<file path="src/rtl/cordic_iter_engine_pkg.sv">
`default_nettype none
// ============================================================================
// Module   : cordic_pkg
// Purpose  : Shared types and elaboration-time constants for the CORDIC engine.
// Revision : 1.0
// ============================================================================
package cordic_pkg;

    typedef enum logic {
        ROTATE = 1'b0,
        VECTOR = 1'b1
    } cordic_mode_e;

    typedef enum logic [1:0] {
        IDLE = 2'd0,
        RUN  = 2'd1,
        DONE = 2'd2
    } cordic_state_e;

    localparam int     CORDIC_Q          = 60;
    localparam longint CORDIC_K_Q32      = 64'sd2608131496;
    localparam int     DEFAULT_FRAC_BITS = 22;

    // atan(1/n) in Q60 by its alternating power series
    function automatic longint atan_inv_q60(input longint n);
        longint p;
        longint acc;
        p   = (64'sd1 <<< CORDIC_Q) / n;
        acc = 64'sd0;
        for (int k = 0; k < 32; k++) begin
            if (k[0]) acc = acc - p / longint'(2 * k + 1);
            else      acc = acc + p / longint'(2 * k + 1);
            p = p / (n * n);
        end
        return acc;
    endfunction

    function automatic longint atan_lut(input int i, input int width, input int frac_bits);
        longint q60;
        longint r;
        if (i == 0)             q60 = 4 * atan_inv_q60(64'sd5) - atan_inv_q60(64'sd239);
        else if (i < 30)        q60 = atan_inv_q60(64'sd1 <<< i);
        else if (i < CORDIC_Q)  q60 = 64'sd1 <<< (CORDIC_Q - i);
        else                    q60 = 64'sd0;
        r = (q60 + (64'sd1 <<< (CORDIC_Q - 1 - frac_bits))) >>> (CORDIC_Q - frac_bits);
        if (r > (64'sd1 <<< (width - 1)) - 64'sd1) r = (64'sd1 <<< (width - 1)) - 64'sd1;
        return r;
    endfunction

    function automatic longint cordic_k_q(input int frac_bits);
        return (CORDIC_K_Q32 + (64'sd1 <<< (31 - frac_bits))) >>> (32 - frac_bits);
    endfunction

    localparam longint CORDIC_K_Q = cordic_k_q(DEFAULT_FRAC_BITS);

endpackage
`default_nettype wire

</file>
<file path="src/rtl/cordic_iter_engine_if.sv">
`default_nettype none
// ============================================================================
// Module   : cordic_iter_engine_if
// Purpose  : Operand/result valid-ready bundle of the CORDIC engine.
// Revision : 1.0
// ============================================================================
interface cordic_iter_engine_if #(
    parameter int WIDTH = 24
);
    logic                    in_valid;
    logic                    in_ready;
    logic                    in_mode;
    logic signed [WIDTH-1:0] in_x;
    logic signed [WIDTH-1:0] in_y;
    logic signed [WIDTH-1:0] in_z;
    logic                    out_valid;
    logic                    out_ready;
    logic signed [WIDTH-1:0] out_x;
    logic signed [WIDTH-1:0] out_y;
    logic signed [WIDTH-1:0] out_z;
    logic                    busy;

    modport master (
        output in_valid, in_mode, in_x, in_y, in_z, out_ready,
        input  in_ready, out_valid, out_x, out_y, out_z, busy
    );

    modport slave (
        input  in_valid, in_mode, in_x, in_y, in_z, out_ready,
        output in_ready, out_valid, out_x, out_y, out_z, busy
    );
endinterface
`default_nettype wire

</file>
<file path="src/rtl/cordic_iter_engine_stage.sv">
`default_nettype none
// ============================================================================
// Module   : cordic_stage
// Purpose  : One combinational CORDIC micro-rotation with a runtime index.
// Revision : 1.0
// ============================================================================
module cordic_stage
    import cordic_pkg::*;
#(
    parameter int WIDTH     = 24,
    parameter int FRAC_BITS = 22,
    parameter int CORD_ITER = 16,
    parameter int IDX_W     = 4
) (
    input  wire logic                    i_mode,
    input  wire logic [IDX_W-1:0]        i_idx,
    input  wire logic signed [WIDTH-1:0] i_x,
    input  wire logic signed [WIDTH-1:0] i_y,
    input  wire logic signed [WIDTH-1:0] i_z,
    output logic signed [WIDTH-1:0]      o_x,
    output logic signed [WIDTH-1:0]      o_y,
    output logic signed [WIDTH-1:0]      o_z
);
    logic signed [WIDTH-1:0] w_atan [CORD_ITER];

    for (genvar g = 0; g < CORD_ITER; g++) begin : g_atan
        localparam logic signed [WIDTH-1:0] C_ATAN = WIDTH'(atan_lut(g, WIDTH, FRAC_BITS));
        assign w_atan[g] = C_ATAN;
    end

    logic                    w_pos;
    logic signed [WIDTH-1:0] w_xs;
    logic signed [WIDTH-1:0] w_ys;
    logic signed [WIDTH-1:0] w_ang;

    always_comb begin
        // vectoring drives y toward zero, rotation drives z toward zero
        w_pos = (i_mode == VECTOR) ? i_y[WIDTH-1] : ~i_z[WIDTH-1];
        w_xs  = i_x >>> i_idx;
        w_ys  = i_y >>> i_idx;
        w_ang = w_atan[i_idx];
        if (w_pos) begin
            o_x = i_x - w_ys;
            o_y = i_y + w_xs;
            o_z = i_z - w_ang;
        end else begin
            o_x = i_x + w_ys;
            o_y = i_y - w_xs;
            o_z = i_z + w_ang;
        end
    end
endmodule
`default_nettype wire

</file>
<file path="src/rtl/cordic_iter_engine.sv">
`default_nettype none
// ============================================================================
// Module   : cordic_iter_engine
// Purpose  : Folded CORDIC, ITER_PER_CYCLE unrolled stages per clock.
// Revision : 1.0
// ============================================================================
module cordic_iter_engine
    import cordic_pkg::*;
#(
    parameter int WIDTH          = 24,
    parameter int FRAC_BITS      = 22,
    parameter int CORD_ITER      = 16,
    parameter int ITER_PER_CYCLE = 4
) (
    input  wire logic           clk,
    input  wire logic           reset,
    cordic_iter_engine_if.slave bus
);
    localparam int N_CYC = CORD_ITER / ITER_PER_CYCLE;
    localparam int CNT_W = (N_CYC > 1) ? $clog2(N_CYC) : 1;
    localparam int IDX_W = (CORD_ITER > 1) ? $clog2(CORD_ITER) : 1;

    if (CORD_ITER % ITER_PER_CYCLE != 0) begin : g_chk_fold
        $error("CORD_ITER must be a multiple of ITER_PER_CYCLE");
    end
    if (CORD_ITER > WIDTH) begin : g_chk_iter
        $error("CORD_ITER must not exceed WIDTH");
    end
    if (FRAC_BITS >= WIDTH - 1) begin : g_chk_frac
        $error("FRAC_BITS must be below WIDTH-1");
    end

    cordic_state_e           state_q, state_d;
    cordic_mode_e            mode_q, mode_d;
    logic [CNT_W-1:0]        cnt_q, cnt_d;
    logic signed [WIDTH-1:0] x_q, x_d, y_q, y_d, z_q, z_d;
    logic signed [WIDTH-1:0] ox_q, ox_d, oy_q, oy_d, oz_q, oz_d;
    logic                    out_valid_q, out_valid_d;
    logic                    busy_q, busy_d;
    logic                    idle_rdy_q, idle_rdy_d;

    logic signed [WIDTH-1:0] w_cx [ITER_PER_CYCLE+1];
    logic signed [WIDTH-1:0] w_cy [ITER_PER_CYCLE+1];
    logic signed [WIDTH-1:0] w_cz [ITER_PER_CYCLE+1];

    assign w_cx[0] = x_q;
    assign w_cy[0] = y_q;
    assign w_cz[0] = z_q;

    for (genvar j = 0; j < ITER_PER_CYCLE; j++) begin : g_stage
        logic [IDX_W-1:0] w_idx;
        assign w_idx = IDX_W'(int'(cnt_q) * ITER_PER_CYCLE + j);
        cordic_stage #(
            .WIDTH     (WIDTH),
            .FRAC_BITS (FRAC_BITS),
            .CORD_ITER (CORD_ITER),
            .IDX_W     (IDX_W)
        ) u_stage (
            .i_mode (mode_q),
            .i_idx  (w_idx),
            .i_x    (w_cx[j]),
            .i_y    (w_cy[j]),
            .i_z    (w_cz[j]),
            .o_x    (w_cx[j+1]),
            .o_y    (w_cy[j+1]),
            .o_z    (w_cz[j+1])
        );
    end

    // DONE hands in_ready straight to the consumer so a new operand can chase the result out
    assign bus.in_ready  = idle_rdy_q | ((state_q == DONE) & bus.out_ready);
    assign bus.out_valid = out_valid_q;
    assign bus.out_x     = ox_q;
    assign bus.out_y     = oy_q;
    assign bus.out_z     = oz_q;
    assign bus.busy      = busy_q;

    always_comb begin
        state_d     = state_q;
        mode_d      = mode_q;
        cnt_d       = cnt_q;
        x_d         = x_q;
        y_d         = y_q;
        z_d         = z_q;
        ox_d        = ox_q;
        oy_d        = oy_q;
        oz_d        = oz_q;
        out_valid_d = out_valid_q;
        case (state_q)
            IDLE: begin
                if (bus.in_valid) begin
                    state_d = RUN;
                    mode_d  = cordic_mode_e'(bus.in_mode);
                    cnt_d   = '0;
                    x_d     = bus.in_x;
                    y_d     = bus.in_y;
                    z_d     = bus.in_z;
                end
            end
            RUN: begin
                x_d   = w_cx[ITER_PER_CYCLE];
                y_d   = w_cy[ITER_PER_CYCLE];
                z_d   = w_cz[ITER_PER_CYCLE];
                cnt_d = cnt_q + 1'b1;
                if (cnt_q == CNT_W'(N_CYC - 1)) begin
                    state_d     = DONE;
                    ox_d        = w_cx[ITER_PER_CYCLE];
                    oy_d        = w_cy[ITER_PER_CYCLE];
                    oz_d        = w_cz[ITER_PER_CYCLE];
                    out_valid_d = 1'b1;
                end
            end
            DONE: begin
                if (bus.out_ready) begin
                    out_valid_d = 1'b0;
                    if (bus.in_valid) begin
                        state_d = RUN;
                        mode_d  = cordic_mode_e'(bus.in_mode);
                        cnt_d   = '0;
                        x_d     = bus.in_x;
                        y_d     = bus.in_y;
                        z_d     = bus.in_z;
                    end else begin
                        state_d = IDLE;
                    end
                end
            end
            default: state_d = IDLE;
        endcase
        busy_d     = (state_d != IDLE);
        idle_rdy_d = (state_d == IDLE);
    end

    always_ff @(posedge clk or posedge reset) begin
        if (reset) begin
            state_q     <= IDLE;
            mode_q      <= ROTATE;
            cnt_q       <= '0;
            x_q         <= '0;
            y_q         <= '0;
            z_q         <= '0;
            ox_q        <= '0;
            oy_q        <= '0;
            oz_q        <= '0;
            out_valid_q <= 1'b0;
            busy_q      <= 1'b0;
            idle_rdy_q  <= 1'b0;
        end else begin
            state_q     <= state_d;
            mode_q      <= mode_d;
            cnt_q       <= cnt_d;
            x_q         <= x_d;
            y_q         <= y_d;
            z_q         <= z_d;
            ox_q        <= ox_d;
            oy_q        <= oy_d;
            oz_q        <= oz_d;
            out_valid_q <= out_valid_d;
            busy_q      <= busy_d;
            idle_rdy_q  <= idle_rdy_d;
        end
    end
endmodule
`default_nettype wire

</file>
<file path="src/flat_wrapper.sv">
// flat-port wrapper written by rule: the top's interface ports become plain ports
module cordic_iter_engine_flat import cordic_pkg::*;
#(
    parameter int WIDTH          = 24,
    parameter int FRAC_BITS      = 22,
    parameter int CORD_ITER      = 16,
    parameter int ITER_PER_CYCLE = 4
)
  (clk, reset, bus_in_valid, bus_in_mode, bus_in_x, bus_in_y, bus_in_z, bus_out_ready, bus_in_ready, bus_out_valid, bus_out_x, bus_out_y, bus_out_z, bus_busy);
  cordic_iter_engine_if #(.WIDTH(WIDTH)) bus_i ();
  input  wire logic clk;
  input  wire logic reset;
  input wire logic [$bits(bus_i.in_valid)-1:0] bus_in_valid;
  input wire logic [$bits(bus_i.in_mode)-1:0] bus_in_mode;
  input wire logic [$bits(bus_i.in_x)-1:0] bus_in_x;
  input wire logic [$bits(bus_i.in_y)-1:0] bus_in_y;
  input wire logic [$bits(bus_i.in_z)-1:0] bus_in_z;
  input wire logic [$bits(bus_i.out_ready)-1:0] bus_out_ready;
  output wire logic [$bits(bus_i.in_ready)-1:0] bus_in_ready;
  output wire logic [$bits(bus_i.out_valid)-1:0] bus_out_valid;
  output wire logic [$bits(bus_i.out_x)-1:0] bus_out_x;
  output wire logic [$bits(bus_i.out_y)-1:0] bus_out_y;
  output wire logic [$bits(bus_i.out_z)-1:0] bus_out_z;
  output wire logic [$bits(bus_i.busy)-1:0] bus_busy;
  assign bus_i.in_valid = bus_in_valid;
  assign bus_i.in_mode = bus_in_mode;
  assign bus_i.in_x = bus_in_x;
  assign bus_i.in_y = bus_in_y;
  assign bus_i.in_z = bus_in_z;
  assign bus_i.out_ready = bus_out_ready;
  assign bus_in_ready = bus_i.in_ready;
  assign bus_out_valid = bus_i.out_valid;
  assign bus_out_x = bus_i.out_x;
  assign bus_out_y = bus_i.out_y;
  assign bus_out_z = bus_i.out_z;
  assign bus_busy = bus_i.busy;
  cordic_iter_engine #(.WIDTH(WIDTH), .FRAC_BITS(FRAC_BITS), .CORD_ITER(CORD_ITER), .ITER_PER_CYCLE(ITER_PER_CYCLE)) u_core (.clk(clk), .reset(reset), .bus(bus_i));
endmodule
</file>
<file path="config.mk">
export PLATFORM = ihp-sg13g2
export DESIGN_NAME = cordic_iter_engine_flat
export DESIGN_NICKNAME = d
export VERILOG_FILES = /design/src/rtl/cordic_iter_engine_pkg.sv /design/src/rtl/cordic_iter_engine_if.sv /design/src/rtl/cordic_iter_engine_stage.sv /design/src/rtl/cordic_iter_engine.sv /design/src/flat_wrapper.sv
export SDC_FILE = /design/constraint.sdc
export NUM_CORES = 2
export LEC_CHECK = 0
export BUFFER_PORTS_ARGS = -buffer_cell sg13g2_buf_2
export CELL_PAD_IN_SITES_DETAIL_PLACEMENT = 2
export CELL_PAD_IN_SITES_GLOBAL_PLACEMENT = 2
export CORE_UTILIZATION = 40
export DETAILED_ROUTE_END_ITERATION = 10
export GPL_ROUTABILITY_DRIVEN = 1
export PLACE_DENSITY_LB_ADDON = 0.1
export SYNTH_ARGS = -nofsm -noshare
export SYNTH_HDL_FRONTEND = slang
export SYNTH_HIERARCHICAL = 1
export SYNTH_SLANG_ARGS = --single-unit
export TNS_END_PERCENT = 10
</file>
<file path="constraint.sdc">
create_clock -name clk -period 24.6 [get_ports clk]
set_input_delay 1.23 -clock clk [delete_from_list [all_inputs] [get_ports clk]]
set_output_delay 1.23 -clock clk [all_outputs]
set_load 0.05 [all_outputs]
</file>
==> results_dict.tcl <==
set metrics [dict create \
    ys.warnings.count 8 \
    worstMarginPinSlew_ps 915 \
    portBuffers 151 \
    initial_core_util_pct 40.2 \
    drive_gt1_share_pct 6.17 \
    cts_hold_buf 0 \
    vias 42200 \
    final-hold-violation-count 0 \
    critical_path_class "flop to flop" \
    setup_slack_ps 8540 \
    grt_setup_unrepaired "no" \
    pre_cts_slack_ps 8790 \
    root_buffer "buf_16" \
    cts_sinks 152 \
    antennaDiodeCount 0 \
    first_global_vias 43300 \
    fmax_mhz 62.3 \
    drt_first_pass_iters 5 \
    avgRoutedWirePerCell_um 45.2 \
    cts_tree "done" \
    start_kind "flop" \
    cts_resized 0 \
    cpLargestDelayFamily "compound AO/OA/AOI/OAI gates" \
    post-route-period-util_pct 65.3 \
    synthTopCellsByArea "mux4_1, xnor2_1, dfrbpq_1" \
    drv_cap 0 \
    area_growth_pct -2.26 \
    cts_buffer_depth 3 \
    crit_required_ps 24750 \
    yosys_register_bits 152 \
    finClkSkew_ps 22.2 \
    postCtsSetupBuffers 0 \
    cp_slowest_cell "nor2b_1" \
    ys_seq_area_share_pct 9.96 \
    path_max_fanout 8 \
    grt_pass1_wl_um 366000 \
    grt_start_max_net_pins 79 \
    drv_fanout 1 \
    dieArea_um2 218000 \
    worst_ep_arrival_time_ps 16210 \
    slew_headroom_pct 63.5 \
    avgSynthCellArea_um2 13.0 \
    setup-violations-final 0 \
    fillers 13200 \
    cp-end-kind "flop" \
    die_x_um 467 \
    yosys.area.top_type "mux4_1" \
    drc 0 \
    placementRows 114 \
    antenna_found_initial 1 \
    grt_usage_pct 14.8 \
    synth.top_cell.area_share_pct 13.7 \
    nWellTaps 0 \
    clkTransAtPathRegs_ps 20 \
    ys_types 42 \
    regArea_um2 7450 \
    numCtsBuffers 49 \
    drt_iter0_markers 3125 \
    multiInputGateArea_um2 56600 \
    worstHoldPathType "flop to flop" \
    hpwl_um 215000 \
    violations "fanout limit" \
    syn-cell-area_um2 74800 \
    die_y_um 467 \
    finalMaxSlewViolations 0 \
    status "finished, violations left" \
    coreArea_um2 186000 \
    tns_ps 0 \
    clock_latency_ps 310 \
    routed_wirelength_um 257000 \
    htreeDepth 5 \
    nNetsFinal 5756 \
    vias_per_cell 7.41 \
    gr-total-overflow 0 \
    routabilityCongestion 0.533 \
    path_buf_inv 8 \
    ios 152 \
    postSynthCellCount 5750 \
    cpPeakStageDelay_ps 400 \
    period_needed_ps 16060 \
    synthFlopType "dfrbpq_1" \
    final_antenna_net_count 0 \
]
Yosys cell counts, types with 97 or more instances:
| library cell | instances |
|---|---|
| mux2_1 | 289 |
| xnor2_1 | 572 |
| nor2_1 | 513 |
| o21ai_1 | 438 |
| a21o_1 | 123 |
| a221oi_1 | 208 |
| nand2b_1 | 135 |
| dfrbpq_1 | 152 |
| inv_1 | 416 |
| xor2_1 | 164 |
| a21oi_1 | 361 |
| nand3_1 | 109 |
| mux4_1 | 268 |
| buf_2 | 179 |
| nor3_1 | 157 |
| and2_1 | 137 |
| buf_1 | 317 |
| nand2_1 | 418 |
| buf_4 | 97 |
area by class of cell:
type                    count  share of cell area, %
clock buffers              49                   3.04
multi-input cells        4473                   77.4
repair buffers            571                   6.04
tie cells                   8                 0.0794
inverters                 424                   3.18
clock inverters             8                 0.0596
flip-flops and latches    152                   10.2
cells by family (layout without fill, tap and decap cells):
family | after synthesis | after routing | synth area share (%)
flip-flops | 152 | 152 | 9.96
XOR/XNOR | 736 | 736 | 14.3
multiplexers | 557 | 557 | 20.7
other | 2 | 8 | 0.0194
AO/OA/AOI/OAI | 1230 | 1230 | 17.5
buffers and inverters | 1123 | 1052 | 14.4
AND/OR/NAND/NOR | 1950 | 1950 | 23.2
routing by layer:
metal	track usage [%]	wire, um	vias to the layer above
Metal2	36.0	132000	21000
Metal4	0.572	10800	25
Metal1	-	-	20000
Metal3	23.7	114000	1121
Metal5	0	251	-
through the flow:
stage               hold WS, ps  utilization, %  area (um^2)  std cells
detailed placement          306            38.1        70800       5628
global route                325            39.3        73100       5685
floorplan                   275               -        74800       5756
CTS                         313            39.3        73100       5685
global placement            303            38.1        70800       5628
finish                      310            39.3        73100       5685
cells in the final DEF, fill, tap and decap left out, types with 49 or more instances in the layout:
master / n
and2_1: 137
mux4_1: 268
xnor2_1: 572
buf_16: 49
inv_1: 424
dfrbpq_1: 152
or2_1: 87
nor3_1: 157
xor2_1: 164
nand4_1: 64
buf_1: 420
mux2_1: 289
a21oi_1: 361
nand2_1: 418
buf_2: 151
nand3_1: 109
a21o_1: 123
a22oi_1: 60
nor2_1: 513
o21ai_1: 438
nor2b_1: 71
a221oi_1: 208
nand2b_1: 135
worst reg2reg max path: cells and delay by family (launching register included):
kind / cells / stage delay (ps)
xor gates and xnor gates: 3 / 660
and+or+nand+nor: 32 / 6140
AOI/OAI and AO/OA: 37 / 6490
muxes: 3 / 480
DFF: 1 / 220
buffers and inverters: 8 / 1950
worst paths after layout:
| kind | to | cells after the start | from | slack [ps] |
|---|---|---|---|---|
| min in group asynchronous | u_core/bus.out_y[19] | 2 | reset | 1260 |
| worst min-delay path | u_core/z_q[6] | 2 | u_core/z_q[6] | 310 |
| worst max register to register | u_core/z_q[23] | 83 | u_core/cnt_q[0] | 8540 |
| worst max-delay path | u_core/z_q[23] | 83 | u_core/cnt_q[0] | 8540 |
| max in group asynchronous | u_core/z_q[14] | 7 | reset | 22000 |
| worst min register to register | u_core/z_q[6] | 2 | u_core/z_q[6] | 310 |
state kept, by name (all words and copies together), names as in the netlist:
name	count
u_core/bus.out_valid	1
u_core/x_q	24
u_core/bus.busy	1
u_core/bus.out_z	24
u_core/idle_rdy_q	1
u_core/bus.out_x	24
u_core/bus.out_y	24
u_core/state_q	2
u_core/cnt_q	2
u_core/y_q	24
u_core/z_q	24
u_core/mode_q	1
Power is left out: the tool's default activity adds up to more than one toggle a clock period on the data nets, which glitch-free logic cannot reach.
